**src/rtl/addsub_serial.sv**
```systemverilog
// addsub_serial: multi-cycle two's-complement adder/subtractor, CHUNK bits per clock
// with a start/busy/done handshake; carry ripples between chunks through cr.
module addsub_serial #(
   parameter int WIDTH = 8,
   parameter int CHUNK = 4
) (
   input  logic             clk,
   input  logic             rst,
   input  logic             start,
   input  logic [WIDTH-1:0] A,
   input  logic [WIDTH-1:0] B,
   input  logic             dir,
   output logic [WIDTH-1:0] S,
   output logic             carry,
   output logic             overflow,
   output logic             zero,
   output logic             busy,
   output logic             done
);
   localparam int N = WIDTH / CHUNK;
   localparam int IW = N > 1 ? $clog2(N) : 1;
   localparam logic [IW-1:0] LAST = IW'(N - 1);
   typedef enum logic [1:0] {IDLE, RUN, DONE} state_t;
   state_t state;
   logic [WIDTH-1:0] a_q, b_q, s_nx;
   logic [IW-1:0] idx;
   logic dir_q, cr, cin_msb;
   logic [CHUNK-1:0] a_c, b_c;
   logic [CHUNK:0] sum;
   always_comb begin
      a_c = a_q[idx*CHUNK +: CHUNK];
      b_c = b_q[idx*CHUNK +: CHUNK] ^ {CHUNK{dir_q}};
      sum = {1'b0, a_c} + {1'b0, b_c} + {{CHUNK{1'b0}}, cr};
      // carry into the top bit of this chunk; only meaningful on the last chunk
      cin_msb = a_c[CHUNK-1] ^ b_c[CHUNK-1] ^ sum[CHUNK-1];
      s_nx = S;
      s_nx[idx*CHUNK +: CHUNK] = sum[CHUNK-1:0];
   end
   always_ff @(posedge clk or posedge rst) begin
      if (rst) begin
         state <= IDLE;
         a_q <= '0;
         b_q <= '0;
         dir_q <= 1'b0;
         idx <= '0;
         cr <= 1'b0;
         S <= '0;
         carry <= 1'b0;
         overflow <= 1'b0;
         zero <= 1'b0;
         busy <= 1'b0;
         done <= 1'b0;
      end else begin
         done <= 1'b0;
         case (state)
            RUN: begin
               S <= s_nx;
               cr <= sum[CHUNK];
               idx <= idx + 1'b1;
               if (idx == LAST) begin
                  carry <= sum[CHUNK];
                  overflow <= sum[CHUNK] ^ cin_msb;
                  zero <= s_nx == '0;
                  busy <= 1'b0;
                  done <= 1'b1;
                  state <= DONE;
               end
            end
            default: begin
               if (start) begin
                  a_q <= A;
                  b_q <= B;
                  dir_q <= dir;
                  S <= '0;
                  idx <= '0;
                  cr <= dir;
                  busy <= 1'b1;
                  state <= RUN;
               end else begin
                  state <= IDLE;
               end
            end
         endcase
      end
   end
endmodule

```
**config.mk**
```make
export PLATFORM = asap7
export DESIGN_NAME = addsub_serial
export DESIGN_NICKNAME = d
export VERILOG_FILES = /design/src/rtl/addsub_serial.sv
export SDC_FILE = /design/constraint.sdc
export NUM_CORES = 1
export LEC_CHECK = 0
export ABC_AREA = 1
export ABC_CLOCK_PERIOD_IN_PS = 790
export BUFFER_PORTS_ARGS = -buffer_cell BUFx3_ASAP7_75t_R
export CAP_MARGIN = 30
export CORE_MARGIN = 1
export CORE_UTILIZATION = 54
export CORNER = WC
export CTS_CLUSTER_SIZE = 20
export DETAILED_ROUTE_END_ITERATION = 12
export PLACE_DENSITY = 0.89
export SLEW_MARGIN = 0
export SYNTH_ARGS = -nofsm -noshare
export SYNTH_HDL_FRONTEND = slang
export SYNTH_SLANG_ARGS = --single-unit
```
**constraint.sdc**
```tcl
# times in ps, capacitances in fF
create_clock -name clk -period 790 [get_ports clk]
set_input_delay 158 -clock clk [delete_from_list [all_inputs] [get_ports clk]]
set_output_delay 158 -clock clk [all_outputs]
set_load 10 [all_outputs]
```
=== Word level (Yosys, flattened, before mapping) ===
Index checks and enable logic that the tools add are counted.
W data, S select, Z words.

* Input bits: 20
* Register bits after elaboration: 34

* Add/subtract/negate cells: 4
* Equality and inequality tests: 2
* Bitwise logic cells: 5
* Muxes and demuxes: 15
* Shift operators: 4
* Reductions and logical operators: 5

{| class="wikitable"
|+ Operators with widths
! operator !! number
|-
| $neg A3 Y34 || 1
|-
| $shift A4 B34 Y8 const A || 1
|-
| $shiftx A4 B34 Y8 || 1
|-
| $mux W8 || 2
|-
| $shiftx A8 B4 Y4 || 2
|-
| $mux W1 || 10
|-
| $bwmux W8 || 1
|-
| $logic_not A8 Y1 || 1
|-
| $reduce_and A2 Y1 || 3
|-
| $add A4 B4 Y5 || 1
|-
| $add A5 B1 Y5 || 1
|-
| $mux W2 || 2
|-
| $xor A4 B4 Y4 || 1
|-
| $xor A1 B1 Y1 || 3
|-
| $eq A2 B1 Y1 const B || 1
|-
| $ne A2 B2 Y1 const B || 1
|-
| $reduce_bool A2 Y1 || 1
|-
| $add A1 B1 Y1 const B || 1
|-
| $not A1 Y1 || 1
|}

=== Depth between registers and ports, before layout ===
Gate-level depths: netlist (run 1).

* Word-level depth: 7
* Gate-level depth with buffers: 15
* Mapped depth without buffers: 13

=== Worst setup path after synthesis (run 1) ===
OpenSTA, ideal clock, no wires.

* Kind: reg2reg
* Start: register idx
* End: register zero
* Path slack: 31.7 ps
* Path buffers: 2
* Stages on the path, launching flop included: 16
* Arrival: 721.9 ps
* Cells stage by stage: DFFASRHQNx1 INVx4 BUFx12f BUFx2 AO21x1 XOR2x2 FAx1 NOR2x1 OAI21x1 AOI21x1 FAx1 AO21x1 NOR2x1 AND4x1 OAI21x1 OAI21x1

* Word-level cells in the longest chain between the ends: 7
* Elaborated cells between the ends (all ways): 11
* Those cells by class: 3 x add/sub; 4 x shift; 1 x mux; 1 x bitwise; 2 x reduce/logical

{| class="wikitable"
|+ RTL lines
! what !! RTL line !! RTL
|-
| start, declared || 26 || <nowiki>logic [IW-1:0] idx;</nowiki>
|-
| start signal, assigned || 59 || <nowiki>idx <= idx + 1'b1;</nowiki>
|-
| $shiftx A8 B4 Y4 || 32 || <nowiki>b_c = b_q[idx*CHUNK +: CHUNK] ^ {CHUNK{dir_q}};</nowiki>
|-
| $xor A4 B4 Y4 || 32 ||
|-
| $add A4 B4 Y5 || 33 || <nowiki>sum = {1'b0, a_c} + {1'b0, b_c} + {{CHUNK{1'b0}}, cr};</nowiki>
|-
| $add A5 B1 Y5 || 33 ||
|-
| $shiftx A4 B34 Y8 || 37 || <nowiki>s_nx[idx*CHUNK +: CHUNK] = sum[CHUNK-1:0];</nowiki>
|-
| $bwmux W8 || 37 ||
|-
| $logic_not A8 Y1 || 63 || <nowiki>zero <= s_nx == '0;</nowiki>
|-
| end signal, assigned || 50 || <nowiki>zero <= 1'b0;</nowiki>
|-
| end signal, assigned || 63 ||
|-
| end, declared || 16 || <nowiki>output logic zero,</nowiki>
|}

Several ways; a longest one is shown, not always the timed one.
A chain may end at the register's enable or synchronous reset.

=== Worst setup path in the final report (run 1) ===
Same ends and word-level chain as after synthesis.

==> flow_summary.toml, run 1 <==
[timing]
relSlewSlack_pct = 31.8
grt_setup_unrepaired = "no"
tightest_slew_ps = 218
skew_ps = 8.63
final-setup-viol-count = 0
period_share_pct = 92.4
max_freq_mhz = 1370
finalSetupTns_ps = 0
finalHoldViolCount = 0
min_period_ps = 730
drv_slew = 0

[worst_setup_path]
reg2reg_depth = 13
path_common_cell = "OAI21x1"
slowest_stage = "DFFASRHQNx1"
r2r-start = "idx$_DFFE_PP0P_"
required_ps = 842
crit_chain = "AND2x2 > AO21x1 > XOR2x2 > FAx1 > NOR2x1 > OAI21x1 > AOI21x1 > FAx1 > AO21x1 > NOR2x1 > AND4x1 > OAI21x1 > OAI21x1"
worstPathArrival_ps = 782
setup.worst_path.start_class = "flop"
worst-r2r-setup-slack_ps = 60
path_class = "reg2reg"
cpPeakStageDelay_ps = 137
worstReg2RegEnd = "zero$_DFFE_PP0P_"
critPathCaptureType = "flop"
path_max_fanout = 6

[detailed_routing]
wl_m3_um = 237
drtIter0Drc = 33
via_count = 1866
m4_length_um = 45
firstDrtPassIters = 4
viasPerCell = 5.85
m2_length_um = 158
routed_wl_um = 460
ant_nets = 0
drc = 0
wire_per_inst_um = 1.44

[grt]
m4_usage_pct = 2.62
grt.m3_usage_pct = 14.3
track_usage_pct = 7.05
gr-usage-m2_pct = 14.7
grt_overflow = 0
grt_max_degree = 35
grt_pass1_wl_um = 777
grt_busiest_layer = "M2"
grt_pass1_vias = 1827

[clock_tree]
cts_max_path_buffers = 2
cts_tree = "done"
postCtsHoldBufs = 0
cts_sinks = 34
numCtsBuffers = 5
cts_resized = 0
path_clk_slew_ps = 56
clock_latency_ps = 79
cts_setup_buffers = 0
ctsHtreeMaxLevel = 2
root_buffer = "BUFx2"

[place]
place.gp.congestion = 0.508
port_buffers = 32
dpl.hpwl_um = 363

[yosys]
syn-cell-area_um2 = 28.3
yosys_warnings = 1
syn_inst = 205
ys_ff_latch = 34
ys_seq_area_share_pct = 45.6
yosys.area.top_type = "DFFASRHQNx1"
synth_top_cell_area_share_pct = 45.6
ys_types = 26
avgSynthCellArea_um2 = 0.138
synth.area.top_cells = "DFFASRHQNx1 (46%), NOR2x1 (11%), AO21x1 (8.4%)"

[worst_hold_path]
hp-start = "A[3]"
holdPathEnd = "a_q[3]$_DFFE_PP0P_"
hold_class = "in2reg"
min_path_cells = 2

[floorplanning]
die_w_um = 9.24
initial_core_util_pct = 56.1
die-area_um2 = 85.3
die_y_um = 9.24
ioPinCount = 33
core_area_um2 = 50.4
num_rows = 26

[cells_and_area]
diodes = 0
area_growth_pct = 19.4
drive_gt1_share_pct = 23.2
final_cell_mix = "DFFASRHQNx1 (34), TIEHIx1 (34), NOR2x1 (34), BUFx3 (32), INVx1 (28)"
nets = 289

[run]
drv_cap = 0

[run_status]
status = "finished clean"
[registers in the layout (all words and copies together), names as in the netlist]
register / count
state: 2
done: 1
carry: 1
cr: 1
overflow: 1
busy: 1
S: 8
zero: 1
dir_q: 1
a_q: 8
idx: 1
b_q: 8
[cell families (layout without fill, tap and decap cells)]
group,count (synthesis),after routing,share of synthesized area [%]
XOR/XNOR,3,3,1.70
flip-flops,34,34,45.6
buffers and inverters,45,74,9.49
AO/OA/AOI/OAI,59,59,22.0
AND/OR/NAND/NOR,60,60,18.9
other,1,34,0.155
adder cells (fa/ha/maj),3,3,2.17
[worst max-delay path, delay by kind of cell, from the launching register on]
family                   cells  cell delay (ps)
AO/OA/AOI/OAI                6              183
adder cells (fa/ha/maj)      2              173
AND/OR/NAND/NOR              4              162
flip-flops                   1              137
XOR/XNOR                     1               45
[metrics by stage]
stage	utilization, %	instances	area [um2]	hold WS (ps)	worst slack (ps)
2_1_floorplan	-	238	29.7	96.7	31.7
3_3_place_gp	65.4	311	33.0	102	84.4
3_5_place_dp	65.4	311	33.0	103	63.5
4_1_cts	66.9	319	33.8	95.2	55.0
5_1_grt	66.9	319	33.8	87.9	31.9
6_report	66.9	319	33.8	95.7	60.2
[worst max-delay path by stage]
stage / startpoint / to / slack, ps / depth (start not counted)
3_5_place_dp: idx$_DFFE_PP0P_ / zero$_DFFE_PP0P_ / 63 / 13
5_1_grt: idx$_DFFE_PP0P_ / zero$_DFFE_PP0P_ / 32 / 13
2_1_floorplan: idx$_DFFE_PP0P_ / zero$_DFFE_PP0P_ / 32 / 15
4_1_cts: idx$_DFFE_PP0P_ / zero$_DFFE_PP0P_ / 55 / 13
6_report: idx$_DFFE_PP0P_ / zero$_DFFE_PP0P_ / 60 / 13
3_3_place_gp: idx$_DFFE_PP0P_ / zero$_DFFE_PP0P_ / 84 / 13
[routing by layer]
| layer | part of all wire (%) | vias up |
|---|---|---|
| M7 | 0 | - |
| M6 | 0 | 0 |
| M5 | 4.1 | 0 |
| M4 | 9.8 | 24 |
| M3 | 52 | 110 |
| M2 | 34 | 999 |
| M1 | - | 733 |
[Yosys cell counts]
master and n:
INVx1 29, AND4x1 2, NAND2x1 8, AO221x1 1, AND2x2 9, OAI21x1 12, AO32x1 6, OA21x2 1
INVx4 1, AO31x2 1, OR3x1 1, XOR2x2 3, AND3x1 4, INVx2 1, DFFASRHQNx1 34, TIEHIx1 1
OR2x2 1, NOR2x1 34, AO21x1 27, FAx1 3, BUFx4f 1, BUFx2 11, BUFx3 1, NAND2x2 1
BUFx12f 1, AOI21x1 11
[cell type report]
type,count,area [um2]
tap,52,1.52
timing repair buffer,35,3.02
clock buffer,6,0.569
inverter,31,1.43
fill,251,16.7
sequential,34,12.9
clock inverter,2,0.190
tie,34,1.49
multi-input combinational,125,12.7
Power of run 1 is not shown: default switching activity piles up to over one toggle a cycle in this logic, so the estimate is an artifact.
==> inputs of run 2 (changes only) <==
Settings changed: CORE_ASPECT_RATIO set to 0.75.
==> flow_summary.toml, run 2 (synthesized netlist as in run 1, its figures left out) <==
[run_status]
status = "finished clean"

[floorplanning]
die-area_um2 = 85.6
die_w_um = 10.4
ioPinCount = 33
core_area_um2 = 49.4
num_rows = 22
initial_core_util_pct = 57.2
die_y_um = 8.27

[timing]
relSlewSlack_pct = 29.5
min_period_ps = 736
period_share_pct = 93.2
grt_setup_unrepaired = "no"
finalSetupTns_ps = 0
drv_slew = 0
final-setup-viol-count = 0
holdWs_ps = 98.7
tightest_slew_ps = 226
skew_ps = 7.27
max_freq_mhz = 1360
finalHoldViolCount = 0

[cells_and_area]
drive_gt1_share_pct = 23.5
final_cell_mix = "DFFASRHQNx1 (34), TIEHIx1 (34), NOR2x1 (34), BUFx3 (32), INVx1 (28)"
diodes = 0
area_growth_pct = 19.1
layout.cells.non_filler = 312
nets = 290
biggestRegsByFlops = "S: 8 flops, a_q: 8 flops, b_q: 8 flops"

[clock_tree]
cts_sinks = 34
root_buffer = "BUFx2"
cts_max_path_buffers = 2
path_clk_slew_ps = 52
clock_latency_ps = 78
cts_tree = "done"
postCtsHoldBufs = 0
numCtsBuffers = 5
cts_setup_buffers = 0
cts_resized = 0
ctsHtreeMaxLevel = 2

[place]
place.gp.congestion = 0.533
port_buffers = 32
dp_cells = 304
dpl.hpwl_um = 381

[run]
drv_cap = 0

[detailed_routing]
wire_per_inst_um = 1.58
firstDrtPassIters = 3
routed_wl_um = 493
drtIter0Drc = 45
viasPerCell = 6.17
wl_m3_um = 237
drc = 0
ant_nets = 0
via_count = 1924
m4_length_um = 53
m2_length_um = 184

[worst_setup_path]
path_class = "reg2reg"
setup.worst_path.start_class = "flop"
path_max_fanout = 7
worstPathArrival_ps = 787
required_ps = 840
critPathCaptureType = "flop"

[grt]
grt_overflow = 0
grt_pass1_vias = 1922
grt_max_degree = 35
track_usage_pct = 7.78
grt_pass1_wl_um = 852

[worst_hold_path]
hold_class = "in2reg"
[run 2: cell count changes in the layout (fill, tap and decap cells not counted)]
cell	change
INVx3	+1
INVx5	-1
INVx4	-1
BUFx10	+1
BUFx2	+1
[run 2: routing by layer]
metal	GRT usage (%)	share of wire, %
M7	0	0
M6	0	0
M5	2.73	3.4
M4	3.04	11
M3	15.2	48
M2	17.2	37
[run 2: worst paths after layout]
| kind | from | end | slack [ps] | cells after the start |
|---|---|---|---|---|
| worst max-delay path | idx$_DFFE_PP0P_ | zero$_DFFE_PP0P_ | 54 | 13 |
| max in group asynchronous | rst | b_q[6]$_DFFE_PP0P_ | 610 | 2 |
| worst min-delay path | B[3] | b_q[3]$_DFFE_PP0P_ | 99 | 2 |
| worst max register to register | idx$_DFFE_PP0P_ | zero$_DFFE_PP0P_ | 54 | 13 |
| worst min register to register | S[1]$_DFFE_PP0P_ | S[1]$_DFFE_PP0P_ | 103 | 2 |
| min in group asynchronous | rst | state[0]$_DFFE_PP0P_ | 124 | 2 |
[run 2: final cells by class]
type	count	area [um2]
Fill cell	284	15.7
Clock buffer	7	0.773
Multi-Input combinational cell	125	12.7
Timing Repair Buffer	36	3.09
Tap cell	44	1.28
Clock inverter	1	0.0729
Tie cell	34	1.49
Inverter	31	1.43
Sequential cell	34	12.9
[run 2: metrics by stage]
stage / worst slack [ps] / util, % / area, um2
6_report: 53.5 / 68.2 / 33.7
5_1_grt: 27.9 / 68.2 / 33.7
4_1_cts: 53.5 / 68.2 / 33.7
3_5_place_dp: 61.7 / 66.5 / 32.8
3_3_place_gp: 79.2 / 66.5 / 32.8
2_1_floorplan: 31.7 / - / 29.7
[run 2: critical path, cell delays in order, from the launching register on]
cell	delay, ps
DFFASRHQNx1	141
AND2x2	51
AO21x1	35
XOR2x2	45
FAx1	74
NOR2x1	47
OAI21x1	28
AOI21x1	30
FAx1	99
AO21x1	52
NOR2x1	19
AND4x1	48
OAI21x1	21
OAI21x1	20
Power of run 2 is left out for the same reason.
==> inputs of run 3 (changes only) <==
Settings changed: CTS_BUF_LIST set to BUFx4_ASAP7_75t_R BUFx8_ASAP7_75t_R BUFx16f_ASAP7_75t_R, PLACE_DENSITY 0.89 to not set, PLACE_DENSITY_LB_ADDON set to 0.1.
==> flow_summary.toml, run 3 (synthesized netlist as in run 1, its figures left out) <==
[detailed_routing]
wl_m3_um = 211
m4_length_um = 53
m2_length_um = 191
top_layer_used = "M5"
routed_wl_um = 475
viasPerCell = 5.98
wire_per_inst_um = 1.53
via_count = 1860
firstDrtPassIters = 4
ant_nets = 0
drc = 0
drtIter0Drc = 25

[worst_setup_path]
path_max_fanout = 8
required_ps = 842
setup.worst_path.start_class = "flop"
path_class = "reg2reg"
critPathCaptureType = "flop"
worstReg2RegEnd = "zero$_DFFE_PP0P_"
worst-r2r-setup-slack_ps = 56
reg2reg_depth = 13
worstPathArrival_ps = 786
cp-startpoint = "idx$_DFFE_PP0P_"
r2r-start = "idx$_DFFE_PP0P_"
worstSetupEndpoint = "zero$_DFFE_PP0P_"

[cells_and_area]
layout.cells.non_filler = 311
diodes = 0
biggestRegsByFlops = "S: 8 flops, a_q: 8 flops, b_q: 8 flops"
nets = 289
area_growth_pct = 18.8
drive_gt1_share_pct = 23.2
final_core_util_pct = 68.0
final_cell_mix = "DFFASRHQNx1 (34), TIEHIx1 (34), NOR2x1 (34), BUFx3 (32), INVx1 (28)"

[place]
place.gp.congestion = 0.528
dpl.hpwl_um = 364
port_buffers = 32
dp_cells = 303
pre_cts_slack_ps = 55.9

[grt]
grt_overflow = 0
grt_pass1_vias = 1871
track_usage_pct = 7.67
grt_max_degree = 35
grt_pass1_wl_um = 836

[run]
drv_cap = 0

[floorplanning]
initial_core_util_pct = 57.2
die-area_um2 = 85.6
num_rows = 22
core_area_um2 = 49.4
die_w_um = 10.4
die_y_um = 8.27
ioPinCount = 33

[clock_tree]
root_buffer = "BUFx4"
path_clk_slew_ps = 33
cts_resized = 0
clock_latency_ps = 79
numCtsBuffers = 5
postCtsHoldBufs = 0
ctsHtreeMaxLevel = 2
cts_sinks = 34
cts_setup_buffers = 0
cts_tree = "done"
cts_max_path_buffers = 2

[timing]
finalHoldViolCount = 0
max_freq_mhz = 1360
skew_ps = 4.94
drv_slew = 0
relSlewSlack_pct = 27.1
finalSetupTns_ps = 0
grt_setup_unrepaired = "no"
tightest_slew_ps = 233
min_period_ps = 734
final-setup-viol-count = 0
timing.final.ws_setup_ps = 55.7
period_share_pct = 92.9

[worst_hold_path]
hold_class = "in2reg"

[run_status]
status = "finished clean"
run 3: changes by cell type in the layout (fill, tap and decap cells not counted), sizes merged:
cell  previous run  this run
BUF             43        41
INV             32        33
run 3: final cells by class:
type,count,area [um2]
tap,44,1.28
clock buffer,6,0.685
inverter,31,1.43
sequential,34,12.9
fill,269,15.8
timing repair buffer,35,3.02
multi-input combinational,125,12.7
clock inverter,2,0.146
tie,34,1.49
run 3: layer usage:
metal  global-route usage, %  vias to the layer above
M1                         -                      733
M2                      17.9                      982
M3                      13.9                      120
M4                      3.13                       25
M5                      2.88                        0
M6                         0                        0
M7                         0                        -
run 3: worst min-delay path by stage:
stage,start,slack (ps),depth (start not counted),to
2_1_floorplan,zero$_DFFE_PP0P_,97,2,zero$_DFFE_PP0P_
3_3_place_gp,S[1]$_DFFE_PP0P_,104,2,S[1]$_DFFE_PP0P_
3_5_place_dp,S[1]$_DFFE_PP0P_,105,2,S[1]$_DFFE_PP0P_
4_1_cts,A[7],102,2,a_q[7]$_DFFE_PP0P_
5_1_grt,A[7],100,2,a_q[7]$_DFFE_PP0P_
6_report,A[7],103,2,a_q[7]$_DFFE_PP0P_
run 3: stage by stage:
step / hold WS (ps) / area [um2]
6_report: 103 / 33.6
5_1_grt: 99.6 / 33.6
4_1_cts: 102 / 33.6
3_5_place_dp: 105 / 32.8
3_3_place_gp: 104 / 32.8
2_1_floorplan: 96.7 / 29.7
run 3: worst max-delay path, cell delays in order, from the launching register on:
cell	delay (ps)
DFFASRHQNx1	142
AND2x2	53
AO21x1	35
XOR2x2	45
FAx1	75
NOR2x1	45
OAI21x1	28
AOI21x1	31
FAx1	96
AO21x1	52
NOR2x1	19
AND4x1	48
OAI21x1	20
OAI21x1	18
Power of run 3 is left out for the same reason.
